[src/rtl/cache_valid_sequencer.sv]
// cache_valid_sequencer
//   Owns the single write port of a cache valid-bit array. Line fills set a
//   valid bit, single-line invalidates clear one, and a flush-all sweep clears
//   every set at one set per clock. Tag lookups stall while the sweep runs.
//
// Ports
//   clk, reset                 clock, synchronous active-high reset
//   flush_all_req              sweep request (a pulse is enough)
//   flush_all_busy             sweep in progress (registered)
//   flush_all_done             one-cycle pulse after the last sweep write
//   lookup_stall               same as flush_all_busy
//   fill_en/fill_set/fill_ack  fill request; held until acked
//   inval_en/inval_set/inval_ack  invalidate request; held until acked
//   va_wr_enable/va_wr_addr/va_wr_is_valid  valid array write port
module cache_valid_sequencer #(
    parameter int NUM_SETS   = 32,
    parameter int ADDR_WIDTH = $clog2(NUM_SETS)
) (
    input  logic                  clk,
    input  logic                  reset,
    input  logic                  flush_all_req,
    output logic                  flush_all_busy,
    output logic                  flush_all_done,
    output logic                  lookup_stall,
    input  logic                  fill_en,
    input  logic [ADDR_WIDTH-1:0] fill_set,
    output logic                  fill_ack,
    input  logic                  inval_en,
    input  logic [ADDR_WIDTH-1:0] inval_set,
    output logic                  inval_ack,
    output logic                  va_wr_enable,
    output logic [ADDR_WIDTH-1:0] va_wr_addr,
    output logic                  va_wr_is_valid
);

    typedef enum logic {IDLE, SWEEP} state_t;

    localparam logic [ADDR_WIDTH-1:0] LAST_SET = ADDR_WIDTH'(NUM_SETS - 1);

    state_t                state, state_next;
    logic [ADDR_WIDTH-1:0] counter, counter_next;
    logic                  sweep_last;

    assign sweep_last     = (state == SWEEP) && (counter == LAST_SET);
    assign flush_all_busy = (state == SWEEP);
    assign lookup_stall   = flush_all_busy;

    always_ff @(posedge clk) begin
        if (reset) begin
            state          <= IDLE;
            counter        <= '0;
            flush_all_done <= 1'b0;
        end else begin
            state          <= state_next;
            counter        <= counter_next;
            // Done lands the cycle after the final sweep write, when busy has dropped.
            flush_all_done <= sweep_last;
        end
    end

    always_comb begin
        state_next     = state;
        counter_next   = counter;
        fill_ack       = 1'b0;
        inval_ack      = 1'b0;
        va_wr_enable   = 1'b0;
        va_wr_addr     = '0;
        va_wr_is_valid = 1'b0;

        case (state)
            IDLE: begin
                if (flush_all_req) begin
                    state_next   = SWEEP;
                    counter_next = '0;
                end
                // Invalidate wins over fill; a same-set fill simply retries next cycle.
                if (inval_en) begin
                    inval_ack    = 1'b1;
                    va_wr_enable = 1'b1;
                    va_wr_addr   = inval_set;
                end else if (fill_en) begin
                    fill_ack       = 1'b1;
                    va_wr_enable   = 1'b1;
                    va_wr_addr     = fill_set;
                    va_wr_is_valid = 1'b1;
                end
            end
            SWEEP: begin
                va_wr_enable = 1'b1;
                va_wr_addr   = counter;
                // The sweep clears every set anyway, so invalidates complete for free.
                // Fills are held off so nothing becomes valid behind the sweep.
                inval_ack    = inval_en;
                counter_next = counter + 1'b1;
                if (sweep_last) begin
                    state_next = IDLE;
                end
                // flush_all_req is coalesced into the running sweep.
            end
            default: state_next = IDLE;
        endcase

        // Nothing reaches the array or the requesters while reset is held.
        if (reset) begin
            fill_ack     = 1'b0;
            inval_ack    = 1'b0;
            va_wr_enable = 1'b0;
        end
    end

endmodule
[config.mk]
export PLATFORM = asap7
export DESIGN_NAME = cache_valid_sequencer
export DESIGN_NICKNAME = d
export VERILOG_FILES = /design/src/rtl/cache_valid_sequencer.sv
export SDC_FILE = /design/constraint.sdc
export NUM_CORES = 1
export LEC_CHECK = 0
export BUFFER_PORTS_ARGS = -buffer_cell BUFx2_ASAP7_75t_R
export CELL_PAD_IN_SITES_DETAIL_PLACEMENT = 1
export CELL_PAD_IN_SITES_GLOBAL_PLACEMENT = 2
export CORE_ASPECT_RATIO = 1.4
export CORE_UTILIZATION = 26
export CORNER = WC
export CTS_BUF_LIST = BUFx2_ASAP7_75t_R
export CTS_CLUSTER_SIZE = 28
export DETAILED_ROUTE_END_ITERATION = 10
export PLACE_DENSITY_LB_ADDON = 0.05
export SYNTH_ARGS = -nofsm -noshare
export SYNTH_HDL_FRONTEND = slang
export SYNTH_SLANG_ARGS = --single-unit
[constraint.sdc]
# times in ps, capacitances in fF
create_clock -name clk -period 360 [get_ports clk]
set_clock_uncertainty 5 [all_clocks]
set_input_delay 72 -clock clk [delete_from_list [all_inputs] [get_ports clk]]
set_output_delay 72 -clock clk [all_outputs]
set_load 5 [all_outputs]
==> results_tabular.tex, run 1 <==
\begin{tabular}{lr}
\hline
Metric & Value \\
\hline
\multicolumn{2}{l}{\textbf{Detailed routing}} \\
\quad Antenna violation net count after detailed routing & 0 \\
\quad DRC & 0 \\
\quad Average via count per standard cell & 4.849 \\
\quad Detailed-routing iteration count for the pre-antenna-repair pass & 2 \\
\quad DR WL/cell & 1.288 µm \\
\quad Total detailed-routing wirelength & 179 µm \\
\quad Initial detailed-routing violation count & 19 \\
\quad Routed vias & a little under 700 \\
\multicolumn{2}{l}{\textbf{Critical path}} \\
\quad Sort of element at the start of the critical path & flip-flop \\
\quad Worst Reg2Reg Path Length in Cells & 5 \\
\quad End of the worst register-to-register path & flush\_all\_done \\
\quad Crit Path Class & reg2out \\
\quad Register-to-register setup slack & 6 ps \\
\quad Critical path's largest stage delay & 107 ps \\
\quad Required time at the worst-slack endpoint & $\sim$280 ps \\
\quad Endpoint class of the critical path & output pin \\
\quad Arrival time at the worst endpoint & 312 ps \\
\quad Cell-by-cell listing of the critical path & BUFx3 -> AND3x1 -> AND2x2 -> BUFx6f \\
\quad RR Startpoint & flush\_all\_busy \\
\quad Critical path's slowest cell & DFFHQNx1 \\
\quad CP max FO & 5 \\
\multicolumn{2}{l}{\textbf{Timing}} \\
\quad Shortest clock period the worst path allows after layout & 388.7 ps \\
\quad Final Hold Vio Count & 0 \\
\quad Transition time of the tightest slew-check pin & 88.68 ps \\
\quad Max-slew violation count & 0 \\
\quad Portion of the clock cycle consumed by the worst path in the final layout & 108.0\% \\
\quad Setup-failing EPs final & 8 \\
\quad Setup TNS Final & -167.7 ps \\
\quad Setup repair after global routing missed its margin & yes \\
\quad Post-route setup slack & -28.67 ps \\
\quad Max\_slew headroom & 72.29\% \\
\quad Fmax & between 2000 and 3000 MHz \\
\multicolumn{2}{l}{\textbf{Die}} \\
\quad DIE HEIGHT & 8.016 µm \\
\quad Number of cell rows & 21 \\
\quad Starting density of the core & 27.79\% \\
\quad I/O pins & 27 \\
\quad DIE WIDTH & around 6.3 µm \\
\quad Core Area & 24.19 µm² \\
\quad DIE AREA & 50.48 µm² \\
\multicolumn{2}{l}{\textbf{Finish}} \\
\quad Area taken by flip-flops and latches & 2.041 µm² \\
\quad \# nets final & approximately 110 \\
\quad Syn-to-layout area delta & 67.91\% \\
\quad N\_diodes & 0 \\
\quad Fill count & slightly below 200 \\
\quad Share of layout cells above drive strength 1 & 57.73\% \\
\quad Footprint of the multi-input gates & 3.995 µm² \\
\multicolumn{2}{l}{\textbf{Logic synthesis}} \\
\quad Post-synth top cells & INVx1 (9), DFFHQNx1 (7), OA21x2 (7) \\
\quad Synth Cell Area & 6.721 µm² \\
\quad Flip-flop and latch count after synthesis & 7 \\
\quad Sequential fraction of the synthesis area & 30.37\% \\
\quad Async SR Flop Fraction & 0\% \\
\quad Largest cells by area after synthesis & DFFHQNx1 (30\%), AO221x1 (11\%), OA21x2 (11\%), OR3x1 (6.5\%), INVx1 (5.9\%) \\
\quad Most used flip-flop cell after synthesis & DFFHQNx1 \\
\quad Share of Yosys cell area claimed by the top area cell type & 30.37\% \\
\quad Total nets after synthesis & 74 \\
\quad Top-count cell post-synth & INVx1 \\
\quad Biggest area consumer among synthesized cells & DFFHQNx1 \\
\quad Mean Syn Cell Area & 0.1139 µm² \\
\quad Synthesized instance count & 59 \\
\quad Post-synth cell types & 19 \\
\quad Count of synthesis-stage warnings from yosys & 1 \\
\multicolumn{2}{l}{\textbf{Clock network}} \\
\quad Maximum clock path buffer count & 2 \\
\quad Clock tree root buffer cell & BUFx2 \\
\quad CTS tree & done \\
\quad Reg clk slew, reported paths & 24 ps \\
\quad Number of CTS-inserted buffers & 3 \\
\quad H-tree lvl count & 1 \\
\quad Total clock sinks & 7 \\
\quad Clock latency at the later pin of the worst-skew pair & 55 ps \\
\multicolumn{2}{l}{\textbf{Placement}} \\
\quad Buffers on Ports & 26 \\
\quad Weighted congestion reported at the end of routability-driven placement & 0.5167 \\
\quad HPWL after detailed placement & 145.2 µm \\
\quad Post-place setup slack & 15.94 ps \\
\multicolumn{2}{l}{\textbf{Worst hold path}} \\
\quad Number of stages on the worst hold path & 3 \\
\quad Class of the worst hold path & in2reg \\
\quad Hold EP & counter[2] \\
\quad Launch point of the worst hold path & reset \\
\multicolumn{2}{l}{\textbf{Status}} \\
\quad Failing checks & setup timing \\
\quad Status & finished with violations \\
\multicolumn{2}{l}{\textbf{Global route}} \\
\quad Wire length of the first global-routing pass & 303 µm \\
\quad Via count of the first global-routing pass & about 740 \\
\quad Residual overflow from global routing & 0 \\
\quad Overall fraction of global-route tracks in use & 4.675\% \\
\quad Maximum number of pins on one net before global-route repair & 8 \\
\multicolumn{2}{l}{\textbf{Power}} \\
\quad Total chip power & 55.76 µW \\
\quad Max VDD drop & 2.141 mV \\
\quad Leakage power & 0.1400 µW \\
\quad Power Dens Cells & just under 5000 mW/mm² \\
\multicolumn{2}{l}{\textbf{Job}} \\
\quad Count of max-cap constraint violations & 0 \\
\hline
\end{tabular}
[critical path, delay by kind of cell, from the launching register on]
family	cells	cell delay, ps
flops	1	107
buf+inv	2	72
simple gates	2	76
[metrics by stage]
step	hold WS (ps)	util, %	instances	instance area (µm²)
after global routing	61.01	46.65	139	11.28
after CTS	61.61	46.23	138	11.18
after detailed placement	105.2	41.23	129	9.973
after global placement	106.7	41.23	129	9.973
final	60.41	46.65	139	11.28
after floorplan	97.34	-	59	6.721
[area by class of cell]
type                            instances  share of cell area (%)
Timing Repair Buffer                   36                   28.55
Tap cell                               42                   10.85
Inverter                               10                   4.005
Timing Repair inverter                  1                  0.5168
Multi-Input combinational cell         39                   35.40
Sequential cell                         7                   18.09
Clock buffer                            4                   2.584
[registers in the layout, summed over array words and instances, names as in the netlist]
signal and cells:
counter 5, flush_all_busy 1, flush_all_done 1
[worst max-delay path by stage]
stage | startpoint | to | slack [ps]
detailed placement | inval_en | va_wr_addr[4] | 16
floorplan | flush_all_busy | fill_ack | 20
finish | flush_all_busy | fill_ack | -29
global route | flush_all_busy | fill_ack | -45
CTS | flush_all_busy | fill_ack | -28
global placement | inval_en | va_wr_addr[1] | 17
[power by group]
group          internal (µW)  total (µW)  switching (µW)
clock                   8.69        15.5            6.80
sequential              18.6        19.4           0.785
combinational           11.0        20.8            9.69
[layout by cell type, fill, tap and decap left out]
cell      netlist  layout
OR2x2           2       2
OR3x1           5       5
INVx1           9       9
NOR2x1          2       2
INVx2           1       2
AOI21x1         3       3
AO21x1          2       2
OR4x1           1       1
AND3x2          1       1
BUFx3           1       6
BUFx6f          0       7
BUFx2           2      27
AO221x1         5       5
OAI21x1         1       1
AND2x2          4       4
OA21x2          7       7
DFFHQNx1        7       7
NAND2x1         2       2
AO22x1          1       1
AND3x1          3       3
[metal layers]
metal / track usage (%) / vias to the layer above / wire length, µm / share of wire [%]
M1: - / 280 / - / -
M2: 7.565 / 341 / 60 / 34
M3: 9.036 / 37 / 85 / 47
M4: 3.234 / 16 / 21 / 12
M5: 3.249 / 0 / 12 / 6.7
M6: 0 / 0 / 0 / 0
M7: 0 / - / 0 / 0
[kinds of logic (layout without fill, tap and decap cells)]
kind of cell | after synthesis | in the layout | synth area share [%]
buf+inv | 13 | 51 | 10.20
flops | 7 | 7 | 30.37
compound gates | 19 | 19 | 32.97
simple gates | 20 | 20 | 26.46
[what timing repair did]
action	CTS	global route
endpoints found under the hold margin	0	0
hold buffers	0	0
gates resized for setup	24	2
setup buffers	5	1
pin swaps	0	0
gates cloned	1	0
endpoints found under the setup margin	8	10
Note: power is estimated with default switching activity, not from simulation.
==> run 2, diff against run 1 <==
- GPL_TIMING_DRIVEN: default -> 0
- SETUP_SLACK_MARGIN: default -> 20.0
==> run 2 against run 1 <==
Register-to-register slack better by 29 ps. Die area did not move. The flow still finishes with violations (setup timing). Critical path depth unchanged. Clock power about the same. Hold slack worse by 15 ps. First-iteration DRC count stayed put. Clock-buffer cell count is the same.
==> results_tabular.tex, run 2 (same netlist as run 1, synthesis figures left out) <==
\begin{tabular}{lr}
\hline
Metric & Value \\
\hline
\multicolumn{2}{l}{\textbf{Timing}} \\
\quad Portion of the clock cycle consumed by the worst path in the final layout & 107.8\% \\
\quad Worst hold margin & 45.02 ps \\
\quad Shortest clock period the worst path allows after layout & 388.1 ps \\
\quad Transition time of the tightest slew-check pin & 89.49 ps \\
\quad Final Hold Vio Count & 0 \\
\quad Post-route setup slack & -28.12 ps \\
\quad Fmax & 2577 MHz \\
\quad Max-slew violation count & 0 \\
\quad Setup repair after global routing missed its margin & yes \\
\quad Setup-failing EPs final & 8 \\
\quad Max\_slew headroom & 72.03\% \\
\multicolumn{2}{l}{\textbf{Finish}} \\
\quad Share of layout cells above drive strength 1 & just under 60\% \\
\quad Most common library cell in the layout ignoring fill and taps & BUFx2 \\
\quad Syn-to-layout area delta & 79.62\% \\
\quad \# nets final & 112 \\
\quad Register with the most flip-flops & counter \\
\quad Most frequent cells in the layout & BUFx2 (23), BUFx6f (12), INVx1 (9), OA21x2 (7), DFFHQNx1 (7) \\
\quad Final instance area & 12.07 µm² \\
\quad Number of flip-flops in the largest register & 5 \\
\quad Utilization after layout & 49.91\% \\
\quad N\_diodes & 0 \\
\multicolumn{2}{l}{\textbf{Detailed routing}} \\
\quad Routed length on M2 & roughly 62 µm \\
\quad Total detailed-routing wirelength & 187 µm \\
\quad Detailed-routing iteration count for the pre-antenna-repair pass & 4 \\
\quad Average via count per standard cell & 4.870 \\
\quad Initial detailed-routing violation count & 19 \\
\quad DR WL/cell & 1.355 µm \\
\quad Antenna violation net count after detailed routing & 0 \\
\quad DRC & 0 \\
\quad Length of routed M4 wiring & about 23 µm \\
\quad Routed vias & 672 \\
\quad DR WL M3 & approximately 90 µm \\
\multicolumn{2}{l}{\textbf{Power}} \\
\quad Power Dens Cells & 4836 mW/mm² \\
\quad Total chip power & 58.38 µW \\
\quad Leakage power & 0.1648 µW \\
\quad Max VDD drop & 1.603 mV \\
\multicolumn{2}{l}{\textbf{Die}} \\
\quad DIE HEIGHT & 8.016 µm \\
\quad DIE WIDTH & 6.297 µm \\
\quad I/O pins & 27 \\
\quad Core Area & 24.19 µm² \\
\quad Number of cell rows & 21 \\
\quad Starting density of the core & 27.79\% \\
\quad DIE AREA & 50.48 µm² \\
\multicolumn{2}{l}{\textbf{Status}} \\
\quad Failing checks & setup timing \\
\quad Status & finished with violations \\
\multicolumn{2}{l}{\textbf{Job}} \\
\quad Count of max-cap constraint violations & 0 \\
\multicolumn{2}{l}{\textbf{Worst hold path}} \\
\quad Launch point of the worst hold path & reset \\
\quad Class of the worst hold path & in2reg \\
\quad Hold EP & counter[4] \\
\quad Number of stages on the worst hold path & 2 \\
\multicolumn{2}{l}{\textbf{Clock network}} \\
\quad H-tree lvl count & 1 \\
\quad Reg clk slew, reported paths & roughly 24 ps \\
\quad Clock latency at the later pin of the worst-skew pair & roughly 54 ps \\
\quad Total clock sinks & 7 \\
\quad Clock tree root buffer cell & BUFx2 \\
\quad CTS tree & done \\
\quad Maximum clock path buffer count & 2 \\
\quad Number of CTS-inserted buffers & 3 \\
\multicolumn{2}{l}{\textbf{Critical path}} \\
\quad Register-to-register setup slack & about 34 ps \\
\quad Cell-by-cell listing of the critical path & INVx2 -> AO221x1 -> OA21x2 -> BUFx6f \\
\quad End of the worst register-to-register path & flush\_all\_done \\
\quad Critical path's largest stage delay & 107 ps \\
\quad RR Startpoint & flush\_all\_busy \\
\quad Required time at the worst-slack endpoint & 283 ps \\
\quad Endpoint class of the critical path & output pin \\
\quad Worst Reg2Reg Path Length in Cells & 4 \\
\quad Arrival time at the worst endpoint & 311 ps \\
\quad Critical path's slowest cell & DFFHQNx1 \\
\quad Crit Path Class & reg2out \\
\quad CP max FO & 5 \\
\quad Sort of element at the start of the critical path & flip-flop \\
\multicolumn{2}{l}{\textbf{Placement}} \\
\quad HPWL after detailed placement & 146.7 µm \\
\quad Total cell area at the placement stage & 9.783 µm² \\
\quad Weighted congestion reported at the end of routability-driven placement & 0.5027 \\
\quad Buffers on Ports & 25 \\
\multicolumn{2}{l}{\textbf{Global route}} \\
\quad Residual overflow from global routing & 0 \\
\quad Wire length of the first global-routing pass & 315 µm \\
\quad Overall fraction of global-route tracks in use & 4.845\% \\
\quad Via count of the first global-routing pass & 704 \\
\quad Maximum number of pins on one net before global-route repair & 9 \\
\hline
\end{tabular}
==> run 2: cell count changes in the layout (fill, tap and decap cells not counted), sizes merged <==
cell	before	now
BUF	40	39
==> run 2: worst max-delay path by stage <==
stage,cells after the start,slack [ps],to,startpoint
5_1_grt,4,-39,va_wr_addr[4],flush_all_busy
3_3_place_gp,6,-4,va_wr_addr[4],inval_en
2_1_floorplan,3,37,fill_ack,flush_all_busy
3_5_place_dp,6,-6,va_wr_addr[0],inval_en
4_1_cts,4,-28,va_wr_addr[4],flush_all_busy
6_report,4,-28,va_wr_addr[4],flush_all_busy
==> run 2: cell type report <==
type	instances	area, µm²
fill	194	12.12
multi-input combinational	39	4.170
timing repair buffer	32	3.470
sequential	7	2.041
tap	42	1.225
inverter	10	0.4520
buffer	3	0.3645
clock buffer	4	0.2916
timing repair inverter	1	0.05832
==> run 2: per-layer routing <==
layer | up-vias | track usage (%) | share of wire, %
M6 | 0 | 0 | 0
M5 | 0 | 3.412 | 5.9
M2 | 346 | 8.309 | 33
M7 | - | 0 | 0
M1 | 278 | - | -
M3 | 36 | 9.217 | 48
M4 | 12 | 2.991 | 12
==> run 2: repair_timing <==
item	CTS	global route
setup buffers	7	0
gates resized for setup	36	5
setup endpoints to repair	9	10
hold buffers	0	0
pin swaps	1	1
gates cloned	1	0
==> run 2: stage by stage <==
step / setup TNS (ps) / instances / setup slack (ps)
after floorplan: 0 / 59 / 36.75
after global placement: -8.333 / 126 / -3.873
after detailed placement: -15.80 / 126 / -5.730
after CTS: -162.9 / 138 / -28.30
after global routing: -258.1 / 138 / -39.11
final: -157.4 / 138 / -28.12
==> run 2: critical path: cells and delay by family, from the launching register on <==
kind | cells | cell delay [ps]
AOI/OAI and AO/OA | 2 | 84
buffers and inverters | 2 | 64
DFF | 1 | 107
==> run 2: power breakdown <==
| group | internal, µW | total, µW | switching (µW) | leakage (µW) |
|---|---|---|---|---|
| sequential | 18.7 | 19.5 | 0.796 | 0.0183 |
| combinational | 13.3 | 23.7 | 10.3 | 0.143 |
| clock | 8.69 | 15.2 | 6.49 | 0.00377 |
| total | 40.6 | 58.4 | 17.6 | 0.165 |
==> run 3, diff against run 2 <==
- CORE_ASPECT_RATIO: 1.4 -> 0.75
==> run 3 against run 2 <==
The flow still finishes with violations (setup timing). Setup slack improved by 8.9 ps. Largest cell class unchanged. Wire length fell by 1.6%. Largest power group unchanged. Sequential share of layout area rose by 1.2 points. Non-clock buffer count fell by 2. Critical path type unchanged. Final cell count fell by 8.7%.
==> results_tabular.tex, run 3 (same netlist as run 1, synthesis figures left out) <==
\begin{tabular}{lr}
\hline
Metric & Value \\
\hline
\multicolumn{2}{l}{\textbf{Status}} \\
\quad Status & finished with violations \\
\quad Failing checks & setup timing \\
\multicolumn{2}{l}{\textbf{Critical path}} \\
\quad Buf+Inv Stages, Crit Path & 2 \\
\quad Worst Reg2Reg Path Length in Cells & 6 \\
\quad Critical path's largest stage delay & 104 ps \\
\quad CP max FO & 5 \\
\quad Crit path max-delay family & flip-flops \\
\quad CP Depth & 4 \\
\quad Sort of element at the start of the critical path & flip-flop \\
\quad Critical path's slowest cell & DFFHQNx1 \\
\quad Endpoint class of the critical path & output pin \\
\quad Cell-by-cell listing of the critical path & INVx2 -> AO221x1 -> OA21x2 -> BUFx6f \\
\quad Required time at the worst-slack endpoint & 283 ps \\
\quad Crit Path Class & reg2out \\
\quad Arrival time at the worst endpoint & 302 ps \\
\multicolumn{2}{l}{\textbf{Placement}} \\
\quad HPWL after detailed placement & 142.8 µm \\
\quad Post-place setup slack & -3.711 ps \\
\quad Placed cells & $\sim$120 \\
\quad Weighted congestion reported at the end of routability-driven placement & 0.4704 \\
\quad Buffers on Ports & 25 \\
\multicolumn{2}{l}{\textbf{Timing}} \\
\quad Setup repair after global routing missed its margin & yes \\
\quad Shortest clock period the worst path allows after layout & around 380 ps \\
\quad Setup-failing EPs final & 7 \\
\quad Max\_slew headroom & 68.87\% \\
\quad Post-route setup slack & -19.23 ps \\
\quad Max-slew violation count & 0 \\
\quad Fmax & 2637 MHz \\
\quad Transition time of the tightest slew-check pin & 99.60 ps \\
\quad Final Hold Vio Count & 0 \\
\quad Portion of the clock cycle consumed by the worst path in the final layout & 105.3\% \\
\multicolumn{2}{l}{\textbf{Finish}} \\
\quad Share of layout cells above drive strength 1 & approximately three fifths \\
\quad Register with the most flip-flops & counter \\
\quad Final standard cell count with taps included and fillers excluded & 126 \\
\quad N\_diodes & 0 \\
\quad Most common library cell in the layout ignoring fill and taps & BUFx2 \\
\quad Most frequent cells in the layout & BUFx2 (21), BUFx6f (11), INVx1 (9), OA21x2 (7), DFFHQNx1 (7) \\
\quad Utilization after layout & 44.79\% \\
\quad \# nets final & 110 \\
\quad Number of flip-flops in the largest register & 5 \\
\quad Syn-to-layout area delta & 67.91\% \\
\multicolumn{2}{l}{\textbf{Worst hold path}} \\
\quad Number of stages on the worst hold path & 2 \\
\quad Class of the worst hold path & in2reg \\
\multicolumn{2}{l}{\textbf{Power}} \\
\quad Relative contribution of the clock network to total power & a little over a quarter \\
\quad Cell Int Power & 39.12 µW \\
\quad Sw frac & 30.45\% \\
\quad Sequential share of power & between 30\% and 40\% \\
\quad Switching pwr & 17.19 µW \\
\quad Leakage power & 0.1514 µW \\
\quad Portion of total power attributed to combinational logic & roughly 39\% \\
\quad Max VDD drop & a little under 3 mV \\
\quad Total chip power & 56.46 µW \\
\quad Power Dens Cells & 5003 mW/mm² \\
\multicolumn{2}{l}{\textbf{Clock network}} \\
\quad Number of CTS-inserted buffers & 3 \\
\quad Hold buffer count at cts & 0 \\
\quad Total clock sinks & 7 \\
\quad Clock tree root buffer cell & BUFx2 \\
\quad H-tree lvl count & 1 \\
\quad Clock latency at the later pin of the worst-skew pair & 54 ps \\
\quad Reg clk slew, reported paths & 22 ps \\
\quad CTS tree & done \\
\quad Maximum clock path buffer count & 2 \\
\multicolumn{2}{l}{\textbf{Die}} \\
\quad Starting density of the core & 26.68\% \\
\quad DIE WIDTH & $\sim$7.9 µm \\
\quad DIE AREA & 50.39 µm² \\
\quad Number of cell rows & 16 \\
\quad Core Area & roughly 25 µm² \\
\quad I/O pins & 27 \\
\quad DIE HEIGHT & 6.403 µm \\
\multicolumn{2}{l}{\textbf{Detailed routing}} \\
\quad Routed vias & about 680 \\
\quad DR WL/cell & about 1.5 µm \\
\quad Antenna violation net count after detailed routing & 0 \\
\quad Average via count per standard cell & 5.357 \\
\quad Detailed-routing iteration count for the pre-antenna-repair pass & 2 \\
\quad DRC & 0 \\
\quad Total detailed-routing wirelength & 184 µm \\
\quad Initial detailed-routing violation count & 9 \\
\multicolumn{2}{l}{\textbf{Global route}} \\
\quad Overall fraction of global-route tracks in use & under 10\% \\
\quad Wire length of the first global-routing pass & 305 µm \\
\quad Maximum number of pins on one net before global-route repair & 9 \\
\quad Residual overflow from global routing & 0 \\
\quad Via count of the first global-routing pass & 735 \\
\multicolumn{2}{l}{\textbf{Job}} \\
\quad Count of max-cap constraint violations & 0 \\
\hline
\end{tabular}
## run 3: cell count changes in the layout (fill, tap and decap cells not counted)
cell	change
BUFx3	+3
BUFx12f	-2
BUFx2	-2
BUFx6f	-1
NAND2x1	-1
NAND2x2	+1
## run 3: worst paths after layout
path	end	slack, ps	start
setup / recovery	va_wr_addr[4]	-19	flush_all_busy
hold / removal	counter[3]	42	reset
setup reg to reg	counter[3]	38	flush_all_busy
hold reg to reg	flush_all_done	104	counter[4]
## run 3: timing repair
| item | CTS | global route |
|---|---|---|
| cloned | 1 | 0 |
| setup buffers | 6 | 1 |
| endpoints found under the setup margin | 9 | 10 |
| pin swaps | 2 | 1 |
| resized for setup | 35 | 4 |
## run 3: routing by layer
| layer | wire [µm] | GRT usage, % | vias up |
|---|---|---|---|
| M6 | 0 | 0 | 0 |
| M5 | 14 | 2.761 | 0 |
| M3 | 80 | 8.668 | 32 |
| M7 | 0 | 0 | - |
| M2 | 76 | 9.977 | 352 |
| M4 | 12 | 3.080 | 17 |
| M1 | - | - | 274 |
## run 3: final cells by class
class	count	area, µm²
multi-input combinational	39	4.228
timing repair inverter	1	0.05832
buffer	2	0.2187
inverter	10	0.4520
fill	202	13.91
tap	32	0.9331
clock buffer	4	0.2916
sequential	7	2.041
timing repair buffer	31	3.062
## run 3: per-stage QoR
step / setup TNS [ps] / hold WS [ps] / area [µm²]
global placement: -14.07 / 104.7 / 9.492
floorplan: 0 / 97.34 / 6.736
CTS: -126.4 / 42.69 / 11.21
detailed placement: -12.60 / 104.5 / 9.492
finish: -113.9 / 41.98 / 11.28
global route: -182.6 / 41.99 / 11.28
## run 3: power groups by stage
stage / registers, µW / clock network (µW) / logic [µW]
2_1_floorplan: 19.8 / 0 / 11.2
3_3_place_gp: 19.9 / 0 / 16.6
3_5_place_dp: 19.9 / 0 / 16.6
4_1_cts: 19.5 / 15.4 / 21.8
5_1_grt: 19.5 / 16.2 / 22.7
6_report: 19.5 / 15.0 / 21.9
